## config.mk

```make
export PLATFORM = asap7
export DESIGN_NAME = mem_initiator
export DESIGN_NICKNAME = d
export VERILOG_FILES = /design/src/rtl/mem_initiator.sv
export SDC_FILE = /design/constraint.sdc
export NUM_CORES = 1
export LEC_CHECK = 0
export BUFFER_PORTS_ARGS = -buffer_cell BUFx4_ASAP7_75t_R
export CAP_MARGIN = 20
export CORE_ASPECT_RATIO = 0.5
export CORE_MARGIN = 1
export CORE_UTILIZATION = 40
export CORNER = TC
export CTS_BUF_LIST = BUFx16f_ASAP7_75t_R
export CTS_CLUSTER_SIZE = 10
export DETAILED_ROUTE_END_ITERATION = 8
export HOLD_SLACK_MARGIN = 6.0
export PLACE_DENSITY = 0.67
export SETUP_SLACK_MARGIN = 5.0
export SLEW_MARGIN = 25
export SYNTH_ARGS = -nofsm -noshare
export SYNTH_HDL_FRONTEND = slang
export SYNTH_SLANG_ARGS = --single-unit
```

## constraint.sdc

```tcl
# times in ps, capacitances in fF
create_clock -name CLK -period 215 [get_ports CLK]
set_input_delay 32.25 -clock CLK [delete_from_list [all_inputs] [get_ports CLK]]
set_output_delay 32.25 -clock CLK [all_outputs]
set_load 10 [all_outputs]
```

## src/rtl/mem_initiator.sv

```systemverilog
// mem_initiator: requester-side sequencer for a 16x8 level-sensitive register RAM.
// Runs one request at a time through SETUP / ACCESS / HOLD and returns a response.
// Optional build macro MEM_WRITE_VERIFY_EN adds a VERIFY read-back state after writes.
module mem_initiator #(
  parameter int unsigned ADDR_W      = 4,
  parameter int unsigned DATA_W      = 8,
  parameter int unsigned WAIT_STATES = 1
) (
  input  logic              CLK,
  input  logic              RST,
  input  logic              REQ_VALID,
  output logic              REQ_READY,
  input  logic              REQ_WRITE,
  input  logic [ADDR_W-1:0] REQ_ADDR,
  input  logic [DATA_W-1:0] REQ_WDATA,
  output logic              RSP_VALID,
  input  logic              RSP_READY,
  output logic              RSP_WRITE,
  output logic [DATA_W-1:0] RSP_RDATA,
  output logic              RSP_ERR,
  output logic [ADDR_W-1:0] MEM_ADDRESS,
  output logic [DATA_W-1:0] MEM_DATA_IN,
  output logic              MEM_OPCODE,
  input  logic [DATA_W-1:0] MEM_DATA_OUT
);

  localparam int unsigned CNT_W = 3;

`ifdef MEM_WRITE_VERIFY_EN
  typedef enum logic [2:0] {S_IDLE, S_SETUP, S_ACCESS, S_HOLD, S_VERIFY, S_RESP} state_t;
`else
  typedef enum logic [2:0] {S_IDLE, S_SETUP, S_ACCESS, S_HOLD, S_RESP} state_t;
`endif

  state_t            state_q, state_d;
  logic [CNT_W-1:0]  cnt_q, cnt_d;
  logic              op_q, op_d;
  logic              req_ready_q, req_ready_d;
  logic              rsp_valid_q, rsp_valid_d;
  logic              rsp_write_q, rsp_write_d;
  logic [DATA_W-1:0] rsp_rdata_q, rsp_rdata_d;
  logic [ADDR_W-1:0] mem_addr_q, mem_addr_d;
  logic [DATA_W-1:0] mem_din_q, mem_din_d;
  logic              mem_op_q, mem_op_d;
`ifdef MEM_WRITE_VERIFY_EN
  logic              rsp_err_q, rsp_err_d;
`endif

  // Next-state and registered-output logic; the MEM_ADDRESS / MEM_DATA_IN registers
  // double as the request address/wdata latches, so they hold their value in IDLE.
  always_comb begin
    state_d     = state_q;
    cnt_d       = cnt_q;
    op_d        = op_q;
    req_ready_d = req_ready_q;
    rsp_valid_d = rsp_valid_q;
    rsp_write_d = rsp_write_q;
    rsp_rdata_d = rsp_rdata_q;
    mem_addr_d  = mem_addr_q;
    mem_din_d   = mem_din_q;
    mem_op_d    = 1'b0;
`ifdef MEM_WRITE_VERIFY_EN
    rsp_err_d   = rsp_err_q;
`endif
    case (state_q)
      S_IDLE: begin
        req_ready_d = 1'b1;
        if (REQ_VALID && req_ready_q) begin
          state_d     = S_SETUP;
          req_ready_d = 1'b0;
          op_d        = REQ_WRITE;
          mem_addr_d  = REQ_ADDR;
          mem_din_d   = REQ_WDATA;
          rsp_rdata_d = '0;
`ifdef MEM_WRITE_VERIFY_EN
          rsp_err_d   = 1'b0;
`endif
        end
      end
      S_SETUP: begin
        state_d  = S_ACCESS;
        cnt_d    = CNT_W'(WAIT_STATES);
        mem_op_d = op_q;
      end
      S_ACCESS: begin
        if (cnt_q == '0) begin
          state_d = S_HOLD;
          if (!op_q) rsp_rdata_d = MEM_DATA_OUT;
        end else begin
          cnt_d    = cnt_q - 1'b1;
          mem_op_d = op_q;
        end
      end
      S_HOLD: begin
`ifdef MEM_WRITE_VERIFY_EN
        if (op_q) begin
          state_d = S_VERIFY;
        end else begin
          state_d     = S_RESP;
          rsp_valid_d = 1'b1;
          rsp_write_d = op_q;
        end
`else
        state_d     = S_RESP;
        rsp_valid_d = 1'b1;
        rsp_write_d = op_q;
`endif
      end
`ifdef MEM_WRITE_VERIFY_EN
      S_VERIFY: begin
        state_d     = S_RESP;
        rsp_valid_d = 1'b1;
        rsp_write_d = op_q;
        rsp_rdata_d = MEM_DATA_OUT;
        rsp_err_d   = (MEM_DATA_OUT != mem_din_q);
      end
`endif
      S_RESP: begin
        if (RSP_READY) begin
          state_d     = S_IDLE;
          rsp_valid_d = 1'b0;
          req_ready_d = 1'b1;
        end
      end
      default: begin
        state_d     = S_IDLE;
        req_ready_d = 1'b1;
        rsp_valid_d = 1'b0;
      end
    endcase
  end

  // State and output registers with synchronous reset.
  always_ff @(posedge CLK) begin
    if (RST) begin
      state_q     <= S_IDLE;
      cnt_q       <= '0;
      op_q        <= 1'b0;
      req_ready_q <= 1'b1;
      rsp_valid_q <= 1'b0;
      rsp_write_q <= 1'b0;
      rsp_rdata_q <= '0;
      mem_addr_q  <= '0;
      mem_din_q   <= '0;
      mem_op_q    <= 1'b0;
`ifdef MEM_WRITE_VERIFY_EN
      rsp_err_q   <= 1'b0;
`endif
    end else begin
      state_q     <= state_d;
      cnt_q       <= cnt_d;
      op_q        <= op_d;
      req_ready_q <= req_ready_d;
      rsp_valid_q <= rsp_valid_d;
      rsp_write_q <= rsp_write_d;
      rsp_rdata_q <= rsp_rdata_d;
      mem_addr_q  <= mem_addr_d;
      mem_din_q   <= mem_din_d;
      mem_op_q    <= mem_op_d;
`ifdef MEM_WRITE_VERIFY_EN
      rsp_err_q   <= rsp_err_d;
`endif
    end
  end

  assign REQ_READY   = req_ready_q;
  assign RSP_VALID   = rsp_valid_q;
  assign RSP_WRITE   = rsp_write_q;
  assign RSP_RDATA   = rsp_rdata_q;
  assign MEM_ADDRESS = mem_addr_q;
  assign MEM_DATA_IN = mem_din_q;
  assign MEM_OPCODE  = mem_op_q;
`ifdef MEM_WRITE_VERIFY_EN
  assign RSP_ERR     = rsp_err_q;
`else
  assign RSP_ERR     = 1'b0;
`endif

endmodule

```

## asap7_excerpts/config.mk

```make
# Some lines of asap7/config.mk
# The design's config.mk overrides what is set with ?=.
export DONT_USE_CELLS          = *x1p*_ASAP7* *xp*_ASAP7*
export DONT_USE_CELLS          += SDF* ICG*
export PLACE_DENSITY ?= 0.60
export MIN_ROUTING_LAYER       ?= M2
export MIN_CLK_ROUTING_LAYER   ?= M4
export MAX_ROUTING_LAYER       ?= M7
```

## asap7_excerpts/tech.lef

```lef
# Some lines of asap7/lef/asap7_tech_1x_201209.lef
LAYER M1
  TYPE ROUTING ;
  DIRECTION VERTICAL ;
  PITCH 0.036 ;
  WIDTH 0.018 ;
END M1
LAYER M2
  TYPE ROUTING ;
  DIRECTION HORIZONTAL ;
  WIDTH 0.018 ;
  PITCH 0.045 0.036 ;
END M2
LAYER M3
  TYPE ROUTING ;
  DIRECTION VERTICAL ;
  PITCH 0.036 ;
  WIDTH 0.018 ;
END M3
LAYER M4
  TYPE ROUTING ;
  DIRECTION HORIZONTAL ;
  PITCH 0.048 ;
  WIDTH 0.024 ;
END M4
LAYER M5
  TYPE ROUTING ;
  DIRECTION VERTICAL ;
  PITCH 0.048 ;
  WIDTH 0.024 ;
END M5
LAYER M6
  TYPE ROUTING ;
  DIRECTION HORIZONTAL ;
  PITCH 0.064 ;
  WIDTH 0.032 ;
END M6
LAYER M7
  TYPE ROUTING ;
  DIRECTION VERTICAL ;
  PITCH 0.064 ;
  WIDTH 0.032 ;
  TYPE ROUTING ;
  DIRECTION VERTICAL ;
END M7
# Some lines of asap7/lef/asap7sc7p5t_28_R_1x_220121a.lef
SITE asap7sc7p5t
  CLASS CORE ;
  SIZE 0.054 BY 0.270 ;
END asap7sc7p5t
```

## asap7_excerpts/setRC.tcl

```tcl
# Some lines of asap7/setRC.tcl
# Resistance in kohm and capacitance in fF, per um of wire. Final timing uses extracted values instead.
set_layer_rc -layer M2 -resistance 4.62311E-02 -capacitance 1.84542E-01
set_layer_rc -layer M3 -resistance 3.63251E-02 -capacitance 1.53955E-01
set_layer_rc -layer M4 -resistance 2.03083E-02 -capacitance 1.89434E-01
set_layer_rc -layer M5 -resistance 1.93005E-02 -capacitance 1.71593E-01
set_layer_rc -layer M6 -resistance 1.18619E-02 -capacitance 1.76146E-01
set_layer_rc -layer M7 -resistance 1.25311E-02 -capacitance 1.47030E-01
set_wire_rc -signal -resistance 3.23151E-02 -capacitance 1.73323E-01
set_wire_rc -clock -resistance 5.13971E-02 -capacitance 1.44549E-01
```

## asap7_excerpts/cells.lib

```liberty
/* An excerpt, not the whole library; the values are those that the flow read. Cells: for some kinds
   of gate, the type with the most total area after synthesis of the first run. Some cells of the
   worst setup path after synthesis of the first run are included. Delay tables are given for some
   arcs of that path, cut to the rows and columns near its slews and loads. Where several tables fit
   an arc's edges, the slowest sets its delay; tables that set no delay on this path are left out.
   Units and nominal conditions, the same in each file, are given once. Other cells, attributes and
   tables are omitted. */
/* asap7/lib/NLDM/asap7sc7p5t_AO_RVT_TT_nldm_211120.lib.gz */
library (asap7sc7p5t_AO_RVT_TT_nldm_211120) {
  delay_model : table_lookup;
  capacitive_load_unit (1,ff);
  leakage_power_unit : "1pW";
  time_unit : "1ps";
  voltage_unit : "1V";
  input_threshold_pct_fall : 50;
  input_threshold_pct_rise : 50;
  nom_temperature : 25;
  nom_voltage : 0.7;
  output_threshold_pct_fall : 50;
  output_threshold_pct_rise : 50;
  slew_lower_threshold_pct_fall : 10;
  slew_lower_threshold_pct_rise : 10;
  slew_upper_threshold_pct_fall : 90;
  slew_upper_threshold_pct_rise : 90;
  operating_conditions (PVT_0P7V_25C) {
    process : 1;
    temperature : 25;
    voltage : 0.7;
  }
  cell (AO21x1_ASAP7_75t_R) {
    area : 0.08748;
    leakage_power () {
      value : 121.333;
    }
    pin (Y) {
      direction : output;
      function : "(A1 * A2) + (B)";
    }
    pin (A1) {
      direction : input;
      capacitance : 0.556025;
    }
    pin (A2) {
      direction : input;
      capacitance : 0.57002;
    }
    pin (B) {
      direction : input;
      capacitance : 0.570737;
    }
  }
}
/* asap7/lib/NLDM/asap7sc7p5t_INVBUF_RVT_TT_nldm_220122.lib.gz */
library (asap7sc7p5t_INVBUF_RVT_TT_nldm_211120) {
  lu_table_template (delay_template_7x7_x1) {
    variable_1 : input_net_transition;
    variable_2 : total_output_net_capacitance;
  }
  cell (BUFx12f_ASAP7_75t_R) {
    area : 0.26244;
    pin (Y) {
      direction : output;
      function : "A";
      timing () {
        related_pin : "A";
        timing_sense : positive_unate;
        timing_type : combinational;
        cell_fall (delay_template_7x7_x1) {
          index_1 ("10, 20");
          index_2 ("5.76, 11.52");
          values ( \
            "18.1214, 20.4883", \
            "21.6225, 23.9807" \
          );
        }
      }
    }
    pin (A) {
      direction : input;
      capacitance : 2.34288;
    }
  }
  cell (BUFx6f_ASAP7_75t_R) {
    area : 0.1458;
    pin (Y) {
      direction : output;
      function : "A";
      timing () {
        related_pin : "A";
        timing_sense : positive_unate;
        timing_type : combinational;
        cell_rise (delay_template_7x7_x1) {
          index_1 ("20, 40, 80");
          index_2 ("5.76, 11.52");
          values ( \
            "22.1322, 26.3731", \
            "27.1907, 31.4782", \
            "34.1041, 38.4662" \
          );
        }
        cell_fall (delay_template_7x7_x1) {
          index_1 ("5, 10, 20");
          index_2 ("5.76, 11.52");
          values ( \
            "18.1043, 21.8641", \
            "19.9362, 23.7036", \
            "23.4789, 27.2467" \
          );
        }
      }
    }
    pin (A) {
      direction : input;
      capacitance : 1.20287;
    }
  }
}
/* asap7/lib/NLDM/asap7sc7p5t_OA_RVT_TT_nldm_211120.lib.gz */
library (asap7sc7p5t_OA_RVT_TT_nldm_211120) {
  lu_table_template (delay_template_7x7_x1) {
    variable_1 : input_net_transition;
    variable_2 : total_output_net_capacitance;
  }
  cell (OA211x2_ASAP7_75t_R) {
    area : 0.11664;
    leakage_power () {
      value : 158.446;
    }
    pin (Y) {
      direction : output;
      function : "(A1 * B * C) + (A2 * B * C)";
      timing () {
        related_pin : "B";
        timing_sense : positive_unate;
        timing_type : combinational;
        when : "(A1 * !A2 * C)";
        cell_rise (delay_template_7x7_x1) {
          index_1 ("5, 10, 20");
          index_2 ("1.44, 2.88, 5.76");
          values ( \
            "26.8818, 31.0281, 37.9467", \
            "28.1596, 32.3016, 39.224", \
            "30.5514, 34.6914, 41.607" \
          );
        }
      }
    }
    pin (A1) {
      direction : input;
      capacitance : 0.488092;
    }
    pin (A2) {
      direction : input;
      capacitance : 0.516908;
    }
    pin (B) {
      direction : input;
      capacitance : 0.393812;
    }
    pin (C) {
      direction : input;
      capacitance : 0.404454;
    }
  }
}
/* asap7/lib/NLDM/asap7sc7p5t_SEQ_RVT_TT_nldm_220123.lib */
library (asap7sc7p5t_SEQ_RVT_TT_nldm_220123) {
  lu_table_template (delay_template_7x7) {
    variable_1 : input_net_transition;
    variable_2 : total_output_net_capacitance;
  }
  cell (DFFHQNx1_ASAP7_75t_R) {
    area : 0.2916;
    leakage_power () {
      value : 229.737;
    }
    pin (QN) {
      direction : output;
      function : "IQN";
      timing () {
        related_pin : "CLK";
        timing_sense : non_unate;
        timing_type : rising_edge;
        cell_rise (delay_template_7x7) {
          index_1 ("5, 10");
          index_2 ("0.72, 1.44, 2.88");
          values ( \
            "46.8856, 51.7585, 59.6949", \
            "48.6113, 53.4897, 61.4278" \
          );
        }
      }
    }
    pin (CLK) {
      direction : input;
      capacitance : 0.474736;
    }
    pin (D) {
      direction : input;
      capacitance : 0.558822;
    }
    ff (IQN,IQNN) {
      clocked_on : "CLK";
      next_state : "!D";
    }
  }
}
/* asap7/lib/NLDM/asap7sc7p5t_SIMPLE_RVT_TT_nldm_211120.lib.gz */
library (asap7sc7p5t_SIMPLE_RVT_TT_nldm_211120) {
  lu_table_template (delay_template_7x7_x1) {
    variable_1 : input_net_transition;
    variable_2 : total_output_net_capacitance;
  }
  cell (NAND2x1_ASAP7_75t_R) {
    area : 0.08748;
    leakage_power () {
      value : 91.2355;
    }
    pin (Y) {
      direction : output;
      function : "(!A) + (!B)";
    }
    pin (A) {
      direction : input;
      capacitance : 0.990183;
    }
    pin (B) {
      direction : input;
      capacitance : 0.990331;
    }
  }
  cell (NAND2x2_ASAP7_75t_R) {
    area : 0.1458;
    pin (Y) {
      direction : output;
      function : "(!A) + (!B)";
      timing () {
        related_pin : "B";
        timing_sense : negative_unate;
        timing_type : combinational;
        cell_fall (delay_template_7x7_x1) {
          index_1 ("10, 20, 40");
          index_2 ("2.88, 5.76, 11.52");
          values ( \
            "10.4692, 14.6821, 22.9604", \
            "13.2746, 17.8812, 26.0806", \
            "17.0663, 23.338, 32.9277" \
          );
        }
      }
    }
    pin (A) {
      direction : input;
      capacitance : 1.92205;
    }
    pin (B) {
      direction : input;
      capacitance : 2.03952;
    }
  }
  cell (OR4x1_ASAP7_75t_R) {
    area : 0.10206;
    pin (Y) {
      direction : output;
      function : "(A) + (B) + (C) + (D)";
      timing () {
        related_pin : "D";
        timing_sense : positive_unate;
        timing_type : combinational;
        cell_fall (delay_template_7x7_x1) {
          index_1 ("10, 20, 40");
          index_2 ("0.72, 1.44");
          values ( \
            "37.6846, 41.7428", \
            "39.549, 43.6281", \
            "42.9612, 47.0284" \
          );
        }
      }
    }
    pin (A) {
      direction : input;
      capacitance : 0.596175;
    }
    pin (B) {
      direction : input;
      capacitance : 0.551855;
    }
    pin (C) {
      direction : input;
      capacitance : 0.547777;
    }
    pin (D) {
      direction : input;
      capacitance : 0.567232;
    }
  }
}
```

Word-level counts from Yosys, hierarchy flattened. Index checks and enable logic that the tools add are counted.

Output and inout port bits: 25. Latch bits: 0. Register bits: 31. Bits in read-only memories: 0. Memories kept: 0. Memory bits (writable): 0.

Equal/unequal tests: 9. Shift-type cells: 0. Multiplexer cells: 17. Div/mod/pow operators: 0. $mul: 0. Bitwise logic cells: 2. Magnitude comparators: 0. Reductions and logical operators: 13. $add $sub $neg: 1.

Operators with widths (number): two-way mux 8 bit (3); one-hot mux 8 bit (2 select lines) (1); one-hot mux 3 bit (5 select lines) (1); two-way mux 3 bit (4); != test 2 bit (second input constant) (5); AND reduction 2 bit (4); equality test 3 x 2 -> 1 bit (second input constant) (2); zero test 3 bit (2); one-hot mux 1 bit (3 select lines) (2); one-hot mux 3 bit (2 select lines) (1); OR reduction 3 bit (2); two-way mux 1 bit (4); AND reduction 4 bit (1); nonzero test 2 bit (2); equality test 3 x 1 -> 1 bit (second input constant) (1); equality test 3 bit (second input constant) (1); AND reduction 3 bit (1); subtractor 3 x 1 -> 3 bit (second input constant) (1); inverter 1 bit (2); one-hot mux 1 bit (2 select lines) (1); logical AND 1 bit (1).

Depth between registers and ports, before layout. Gate-level depths: netlist of the first run.

Depth in word-level cells: 4. Depth in mapped cells: 7. Depth with buffers taken out: 4.

Worst setup path before layout of the first run. Ideal clock, no wire load.

Path type: register to register. Start point: register state_q[0]. End point: register mem_din_q[1] (netlist: MEM_DATA_IN[1]). Data required time: 194.9 ps. Buffers on the path: 3. Setup slack: -15.2 ps. Arrival time: 210.1 ps. Stages on the path, launching flop included: 8. Cells stage by stage: DFFHQNx1 BUFx6f NAND2x2 OR4x1 BUFx6f BUFx12f NAND2x1 OA211x2.

Cells in the longest elaborated chain, start to end: 2.

RTL lines: start, declared (RTL line 35) `state_t state_q, state_d;`; start signal, assigned (RTL line 150) `state_q <= state_d;`; zero test 3 bit (RTL line 65) `case (state_q)`; AND reduction 2 bit (no line); end signal, assigned (RTL line 158) `mem_din_q <= mem_din_d;`; end, declared (RTL line 43) `logic [DATA_W-1:0] mem_din_q, mem_din_d;`.

Every way passes these cells. A chain may end at the register's enable or synchronous reset.

Final worst setup path of the first run.
Start point: register state_q[1]. End point: register mem_din_q[0] (netlist: MEM_DATA_IN[0]).

The elaborated chain is that of the path after synthesis.

The excerpt's cells in the synthesized netlist of the first run.
Instances and area: DFFHQNx1 (number 31, total area 9.040 µm²); OA211x2 (number 15, total area 1.750 µm²); NAND2x1 (number 17, total area 1.487 µm²); AO21x1 (number 16, total area 1.400 µm²); BUFx6f (number 3, total area 0.437 µm²); BUFx12f (number 1, total area 0.262 µm²); OR4x1 (number 2, total area 0.204 µm²); NAND2x2 (number 1, total area 0.146 µm²); other types (17) (number 90, total area 8.077 µm²); total (number 176, total area 22.803 µm²).

Worst setup path after synthesis of the first run, arc by arc. Ideal clock, no wire load.

Path type: register to register. Clock arrival at the launching flip-flop: 0.0 ps.

Arc by arc: DFFHQNx1 (timing arc CLK -> QN, edges rise -> rise, input slew 0.0 ps, fanout 1, load capacitance 1.20 fF, arc delay 48.4 ps); BUFx6f (timing arc A -> Y, edges rise -> rise, input slew 22.5 ps, fanout 9, load capacitance 7.37 fF, arc delay 24.0 ps); NAND2x2 (timing arc B -> Y, edges rise -> fall, input slew 15.3 ps, fanout 5, load capacitance 3.58 fF, arc delay 13.0 ps); OR4x1 (timing arc D -> Y, edges fall -> fall, input slew 18.7 ps, fanout 1, load capacitance 1.20 fF, arc delay 42.0 ps); BUFx6f (timing arc A -> Y, edges fall -> fall, input slew 17.6 ps, fanout 9, load capacitance 10.48 fF, arc delay 25.7 ps); BUFx12f (timing arc A -> Y, edges fall -> fall, input slew 16.6 ps, fanout 10, load capacitance 8.01 fF, arc delay 21.4 ps); NAND2x1 (timing arc B -> Y, edges fall -> rise, input slew 10.1 ps, fanout 1, load capacitance 0.39 fF, arc delay 8.8 ps); OA211x2 (timing arc B -> Y, edges rise -> rise, input slew 14.8 ps, fanout 1, load capacitance 0.56 fF, arc delay 26.8 ps).

Arrival time: 210.1 ps. Data required time: 194.9 ps. Setup slack: -15.2 ps.

==> impl_metrics.yaml, run 1 <==
clocking:
  clk_transition_reported_paths_ps: 9
  cts-root-buf: "BUFx16f"
  cts_made_buffers: 5
  clock_sinks: 31
  cts_buffer_depth: 2
  cts_tree: "done"
  clkLatencyLatePin_ps: 39
  cts_max_level: 2
power_and_ir_drop:
  powerDensity_nw_per_um2: 27300
  ir_drop_mv: 11.6
  power.leakage_uw: 0.0333
die:
  die_h_um: 7.34
  die_area_um2: 93.0
  chipWidth_um: 12.7
  initial_utilization_pct: 41.8
  core.rowCount: 19
  coreArea_um2: 54.6
  io_pins: 50
logic_synthesis:
  synth_cell_types: 25
  synthCells: 176
  netlist.area_leader.share_pct: 39.6
  synth.area.top_cells: "DFFHQNx1, OA31x2, OA211x2"
  yosysSeqAreaShare_pct: 39.6
  yosysMostFrequentCell: "INVx1"
  synth_fp_nets: 201
  avgSynthCellArea_um2: 0.130
  synth-seq-cells: 31
  yosys_warnings: 1
  synth.top_cells.by_count: "INVx1, DFFHQNx1, NAND2x1"
  synth_area_um2: 22.8
  synth_ff_type: "DFFHQNx1"
  synthArstFlopShare_pct: 0
  synth_top_area_cell: "DFFHQNx1"
finish:
  layout-drive-gt1-share_pct: 51.4
  nets: 267
  area_delta_synth_final_pct: 39.6
  antenna_cells: 0
  fillCellCount: 293
timing:
  relSlewSlack_pct: 84.6
  layout_setup_ws_ps: -9.23
  whs_ps: 31.3
  tightest_slew_ps: 49.2
  slew_violations: 0
  finalHoldViolCount: 0
  rsz0062_at_grt: "yes"
  period_share_pct: 104
  fmax_mhz: 4460
  finClkSkew_ps: 1.96
  period_minus_slack_ps: 224
  final-setup-viol-count: 13
detailed_routing:
  wl_m2_um: 190
  num_vias: 1649
  avgViaCountPerCell: 5.87
  dr.pass1.iters: 4
  m4_wirelength_um: 37
  drc_errors: 0
  drt_wl_total_um: 440
  ant_nets: 0
  wl_per_cell_um: 1.57
  first_iter_violations: 24
  wl_m3_um: 192
critical_path:
  cp_slowest_stage_delay_ps: 56
  setup.worst_path.end_class: "flop"
  crit_chain: "BUFx6f, NAND2x2, OR4x1, BUFx10, NAND2x1, OA211x2"
  cp.arrival_ps: 250
  required_ps: 240
  crit_family: "simple AND/OR/NAND/NOR gates"
  startpoint_type: "flop"
  slowest_stage: "DFFHQNx1"
  worstPathMaxFanout: 14
  cp_num_buf_inv: 2
  path_class: "flop to flop"
hold_path:
  min_path_type: "primary input to flop"
job:
  maxCapViolations: 0
placement:
  gp_congestion: 0.503
  dp_slack_ps: -16.8
  io_buffer_count: 48
  dp_hpwl_um: 312
global_routing:
  grt_first_pass_wirelength_um: 715
  gr-usage-all-layers_pct: 5.99
  grt_start_max_net_pins: 28
  gr-total-overflow: 0
  grt_pass1_vias: 1659
run_status:
  outcome: "finished with violations"
  violations: "setup timing"
-- cell families (layout without fill, tap and decap cells) --
kind of cell,count (synthesis),count (layout),share of synthesized area [%]
other,1,1,0.192
buffers and inverters,45,112,12.4
and+or+nand+nor,49,49,20.3
xor gates and xnor gates,1,1,0.703
AOI/OAI and AO/OA,49,49,26.7
DFF,31,31,39.6
-- path summary, 6_finish.rpt --
kind | slack [ps] | start | cells past startpoint | endpoint
max | -9 | state_q[1]$_SDFFE_PP0P_ | 6 | MEM_DATA_IN[0]$_SDFFE_PP0P_
min | 31 | RSP_READY | 3 | state_q[2]$_SDFFE_PP0P_
max reg2reg | -9 | state_q[1]$_SDFFE_PP0P_ | 6 | MEM_DATA_IN[0]$_SDFFE_PP0P_
min reg2reg | 71 | RSP_VALID$_SDFFE_PP0P_ | 2 | RSP_VALID$_SDFFE_PP0P_
-- flip-flops by register name, summed over array words and instances, names as in the netlist, 3 cells and up --
register,count
MEM_ADDRESS,4
state_q,3
cnt_q,3
RSP_RDATA,8
MEM_DATA_IN,8
-- through the flow --
step                      util, %  std cells  setup TNS [ps]  total power, µW  cell area [µm²]
after detailed placement     53.4        267            -225              607             29.1
final                        58.3        281           -91.9              870             31.8
after global placement       53.4        267            -201              605             29.1
after floorplan                 -        176            -164              534             22.8
after global routing         58.3        281            -140              893             31.8
after CTS                    58.0        279           -33.7              866             31.6
-- power breakdown --
group,internal (µW),switching (µW)
combinational,170,209
clock,163,75.3
sequential,229,24.1
total,562,308
-- cell usage in the layout (no fill, tap or decap), drive strengths merged --
cell type	n
BUF	77
OR5	1
OA211	15
AND4	3
AND3	2
INV	35
NAND2	18
XOR2	1
AOI21	2
OR4	2
NAND3	1
DFFHQN	31
AOI211	2
OA21	6
NOR2	10
OA31	8
NOR3	1
TIELO	1
AND2	8
AO21	16
OR3	3
-- per-layer routing --
layer	vias to the layer above	track usage, %	share of wire (%)
M5	0	2.37	4.3
M3	78	11.7	44
M7	-	0	0
M4	27	2.96	8.4
M1	705	-	-
M6	0	0	0
M2	839	12.4	43
-- area by class of cell --
cell class	instances	area (µm²)	area share, %
multi-input cells	99	11.0	34.7
flip-flops and latches	31	9.05	28.4
repair buffers	72	7.42	23.3
clock buffers	5	1.60	5.04
inverters	32	1.41	4.44
well taps	38	1.11	3.48
clock inverters	3	0.160	0.504
tie cells	1	0.0437	0.137
-- worst min-delay path: cells and delay by family --
| family | cells | cell delay, ps |
|---|---|---|
| compound gates | 1 | 11 |
| buf+inv | 1 | 20 |
| simple gates | 1 | 19 |
-- what timing repair did --
action                     in CTS  in global routing
pin swaps                       0                  4
hold buffers                    0                  0
setup buffers                   4                  1
cloned                          0                  1
gates resized for setup         4                  1
setup endpoints to repair      22                 22
Note: power is estimated with default switching activity, not from simulation.
==> inputs of run 2 (changes only) <==
CORE_ASPECT_RATIO = not set   (was 0.5)
==> run 2 against run 1 <==
The flow still finishes with violations (setup timing). Clock-buffer cell count did not move. Clock skew fell by 0.22 ps. Flip-flop and latch count did not move. Critical path type unchanged. Sequential power barely moved. Clock power barely moved. Core utilization rose by 0.62 points.
==> impl_metrics.yaml, run 2 (synthesis gave the netlist of run 1 again) <==
run_status:
  outcome: "finished with violations"
  violations: "setup timing"
clocking:
  clkLatencyLatePin_ps: 39
  cts_buffer_depth: 2
  clk_transition_reported_paths_ps: 9
  clock_sinks: 31
  cts_made_buffers: 5
  cts_max_level: 2
  cts-root-buf: "BUFx16f"
  cts_tree: "done"
detailed_routing:
  dr.pass1.iters: 2
  drc_errors: 0
  first_iter_violations: 38
  drt_wl_total_um: 422
  wl_per_cell_um: 1.42
  ant_nets: 0
  num_vias: 1682
  avgViaCountPerCell: 5.64
timing:
  slew_violations: 0
  fmax_mhz: 4570
  final-setup-viol-count: 13
  relSlewSlack_pct: 84.4
  period_share_pct: 102
  finalHoldViolCount: 0
  finClkSkew_ps: 1.74
  period_minus_slack_ps: 219
  rsz0062_at_grt: "yes"
  layout_setup_ws_ps: -3.83
  tightest_slew_ps: 49.8
placement:
  dp_slack_ps: -13.7
  io_buffer_count: 48
  gp_congestion: 0.529
  placed_area_um2: 29.8
  dp_hpwl_um: 310
critical_path:
  setup.worst_path.end_class: "flop"
  cp_slowest_stage_delay_ps: 52
  worstPathMaxFanout: 14
  required_ps: 240
  slowest_stage: "DFFHQNx1"
  crit_family: "simple AND/OR/NAND/NOR gates"
  startpoint_type: "flop"
  cp.arrival_ps: 244
  crit_chain: "BUFx3, NAND2x2, OR4x1, BUFx10, NAND2x1, OA211x2"
  path_class: "flop to flop"
  cp_num_buf_inv: 2
power_and_ir_drop:
  switching_share_pct: 35.3
  switching_power_uw: 305
  powerDensity_nw_per_um2: 26800
  seq_power_share_pct: 29.2
  ir_drop_mv: 7.60
  pwr-share-comb_pct: 43.3
  p_total_uw: 864
  p_clk_share_pct: 27.5
  power.leakage_uw: 0.0331
  p_int_uw: 559
finish:
  antenna_cells: 0
  fin_util_pct: 59.0
  layout-drive-gt1-share_pct: 51.2
  nets: 268
  area_delta_synth_final_pct: 41.5
  fillCellCount: 308
  fin_area_um2: 32.3
  final_common_cell: "BUFx4"
  final_cell_mix: "BUFx4, INVx1, DFFHQNx1, BUFx3, NAND2x1"
global_routing:
  grt_first_pass_wirelength_um: 674
  gr-max-usage-layer: "M2"
  grt_start_max_net_pins: 28
  gr-total-overflow: 0
  gr-usage-all-layers_pct: 5.93
  m3_usage_pct: 10.1
  grt_use_m2_pct: 12.8
  grt_pass1_vias: 1649
  grt_use_m4_pct: 2.76
die:
  io_pins: 50
  die_area_um2: 91.2
  initial_utilization_pct: 41.7
  chipWidth_um: 9.55
  die_h_um: 9.55
  coreArea_um2: 54.7
  core.rowCount: 27
hold_path:
  min_path_type: "primary input to flop"
job:
  maxCapViolations: 0
## run 2: layout make-up
type | count | area (µm²) | share of cell area, %
Tap cell | 54 | 1.57 | 4.88
Clock inverter | 3 | 0.146 | 0.452
Inverter | 32 | 1.40 | 4.34
Tie cell | 1 | 0.0437 | 0.136
Timing Repair Buffer | 73 | 7.39 | 22.9
Multi-Input combinational cell | 99 | 11.1 | 34.3
Clock buffer | 5 | 1.60 | 4.97
Sequential cell | 31 | 9.05 | 28.1
## run 2: power by group through the flow
stage	Combinational [µW]	Clock, µW	Sequential (µW)
6_report	374	237	252
5_1_grt	389	246	254
3_5_place_dp	357	0	257
3_3_place_gp	357	0	257
2_1_floorplan	281	0	253
4_1_cts	371	239	252
## run 2: layer usage
metal  share of wire [%]  wire (µm)
M6                     0          0
M7                     0          0
M2                    40        169
M4                   8.8         37
M3                    43        183
M5                   7.6         32
## run 2: final timing paths
check,slack (ps),startpoint,cells past startpoint,to
setup / recovery,-4,state_q[1]$_SDFFE_PP0P_,6,MEM_DATA_IN[5]$_SDFFE_PP0P_
setup reg to reg,-4,state_q[1]$_SDFFE_PP0P_,6,MEM_DATA_IN[5]$_SDFFE_PP0P_
hold / removal,32,RSP_READY,3,state_q[2]$_SDFFE_PP0P_
hold reg to reg,70,RSP_VALID$_SDFFE_PP0P_,2,RSP_VALID$_SDFFE_PP0P_
## run 2: worst register-to-register path: stages, from the launching register on
cell      delay, ps
DFFHQNx1         52
BUFx3            24
NAND2x2          10
OR4x1            45
BUFx10           32
NAND2x1          15
OA211x2          27
## run 2: repair_timing
| action | in CTS | in global routing |
|---|---|---|
| hold buffers | 0 | 0 |
| setup buffers | 3 | 1 |
| pin swaps | 3 | 0 |
| setup endpoints to repair | 24 | 23 |
| cloned | 0 | 1 |
| resized for setup | 4 | 1 |
## run 2: stage by stage
| step | instances | setup TNS (ps) | hold slack [ps] |
|---|---|---|---|
| floorplan | 176 | -164 | 47.5 |
| global placement | 285 | -192 | 70.0 |
| detailed placement | 285 | -188 | 70.8 |
| CTS | 296 | -10.9 | 31.1 |
| global route | 298 | -125 | 32.0 |
| finish | 298 | -38.9 | 32.2 |
==> inputs of run 3 (changes only) <==
CORE_UTILIZATION = 47   (was 40)
PLACE_DENSITY = 0.76   (was 0.67)
SETUP_SLACK_MARGIN = 15.0   (was 5.0)
==> run 3 against run 2 <==
The flow still finishes with violations (setup timing). Highest routed layer unchanged. Sequential share of layout area fell by 0.64 points. Power rose by 3.0%. Largest power group unchanged. Critical endpoint is now MEM_ADDRESS[0]$_SDFFE_PP0P_. Register-to-register slack got worse by 7 ps. Final cell count fell by 0.34%. Hold slack got worse by 2.7 ps. Critical path type unchanged.
==> impl_metrics.yaml, run 3 (synthesis gave the netlist of run 1 again) <==
power_and_ir_drop:
  power.leakage_uw: 0.0346
  powerDensity_nw_per_um2: 27000
  ir_drop_mv: 8.36
clocking:
  clk_transition_reported_paths_ps: 10
  clock_sinks: 31
  hold_buffers: 0
  clkLatencyLatePin_ps: 39
  cts_buffer_depth: 2
  cts_made_buffers: 5
  cts-root-buf: "BUFx16f"
  cts_tree: "done"
  cts_max_level: 2
timing:
  layout_setup_ws_ps: -10.9
  period_minus_slack_ps: 226
  relSlewSlack_pct: 83.2
  finalHoldViolCount: 0
  slew_violations: 0
  tightest_slew_ps: 53.9
  finClkSkew_ps: 2.03
  period_share_pct: 105
  whs_ps: 29.6
  fmax_mhz: 4430
  rsz0062_at_grt: "yes"
  final-setup-viol-count: 25
critical_path:
  path_class: "flop to flop"
  setup.worst_path.end_class: "flop"
  cp.arrival_ps: 251
  worstPathMaxFanout: 7
  required_ps: 240
  startpoint_type: "flop"
global_routing:
  gr-total-overflow: 0
  grt_start_max_net_pins: 18
  gr-usage-all-layers_pct: 7.09
  grt_first_pass_wirelength_um: 700
  grt_pass1_vias: 1656
placement:
  placed_area_um2: 29.7
  io_buffer_count: 48
  dp_hpwl_um: 307
  gp_congestion: 0.498
  dp_slack_ps: -12.8
detailed_routing:
  m4_wirelength_um: 45
  num_vias: 1676
  avgViaCountPerCell: 5.64
  dr.pass1.iters: 3
  first_iter_violations: 31
  wl_m2_um: 170
  drt_wl_total_um: 439
  top_layer: "M5"
  wl_per_cell_um: 1.48
  ant_nets: 0
  drc_errors: 0
  wl_m3_um: 195
hold_path:
  min_path_type: "primary input to flop"
die:
  chipWidth_um: 8.97
  core.rowCount: 25
  die_area_um2: 80.4
  io_pins: 50
  initial_utilization_pct: 48.9
  die_h_um: 8.97
  coreArea_um2: 46.7
finish:
  layout-drive-gt1-share_pct: 53.4
  nets: 271
  final_cell_mix: "BUFx4, INVx1, DFFHQNx1, BUFx3"
  fin_area_um2: 33.0
  final_common_cell: "BUFx4"
  antenna_cells: 0
  area_delta_synth_final_pct: 44.6
  fin_util_pct: 70.7
job:
  maxCapViolations: 0
run_status:
  outcome: "finished with violations"
  violations: "setup timing"
-- run 3: cell count changes in the layout (fill, tap and decap cells not counted), moves of 2 or more --
cell | before | now
BUFx6f | 3 | 7
INVx3 | 0 | 2
NAND2x1 | 17 | 12
NAND2x2 | 1 | 6
-- run 3: final cells by class --
cell class | instances | area (µm²)
clock buffer | 5 | 1.60
clock inverter | 3 | 0.190
fill | 249 | 13.7
inverter | 32 | 1.40
multi-input combinational | 99 | 11.3
sequential | 31 | 9.04
tap | 50 | 1.46
tie | 1 | 0.0437
timing repair buffer | 76 | 7.90
-- run 3: per-stage QoR --
stage | power (µW) | setup TNS (ps) | cells
after floorplan | 534 | -164 | 176
after global placement | 612 | -198 | 281
after detailed placement | 613 | -202 | 281
after CTS | 878 | -42.7 | 297
after global routing | 911 | -306 | 297
final | 889 | -171 | 297
-- run 3: timing repair --
action                                  4_1_cts  5_1_grt
gates cloned                                  3        0
resized for setup                             9        7
pin swaps                                     3        6
endpoints found under the setup margin       28       28
setup buffers                                 5        1
-- run 3: final timing paths --
kind / from / end / slack (ps) / cells after the start
max: state_q[0]$_SDFFE_PP0P_ / MEM_ADDRESS[0]$_SDFFE_PP0P_ / -11 / 5
min: RSP_READY / state_q[2]$_SDFFE_PP0P_ / 30 / 3
max reg2reg: state_q[0]$_SDFFE_PP0P_ / MEM_ADDRESS[0]$_SDFFE_PP0P_ / -11 / 5
min reg2reg: RSP_VALID$_SDFFE_PP0P_ / RSP_VALID$_SDFFE_PP0P_ / 71 / 2
-- run 3: power breakdown --
part | total, µW | switching (µW) | internal (µW)
logic | 392 | 215 | 177
registers | 256 | 28.0 | 228
clock network | 241 | 76.7 | 165
total | 889 | 319 | 570
-- run 3: per-layer routing --
metal | vias to the layer above | GRT usage, %
M1 | 713 | -
M2 | 854 | 15.1
M3 | 83 | 12.6
M4 | 26 | 3.62
M5 | 0 | 3.74
M6 | 0 | 0
M7 | - | 0
-- run 3: critical path, cell delays in order, from the launching register on --
cell and delay, ps:
DFFHQNx1 69, NAND2x2 14, OR4x1 51, BUFx10 35, NAND2x2 13, OA211x2 27
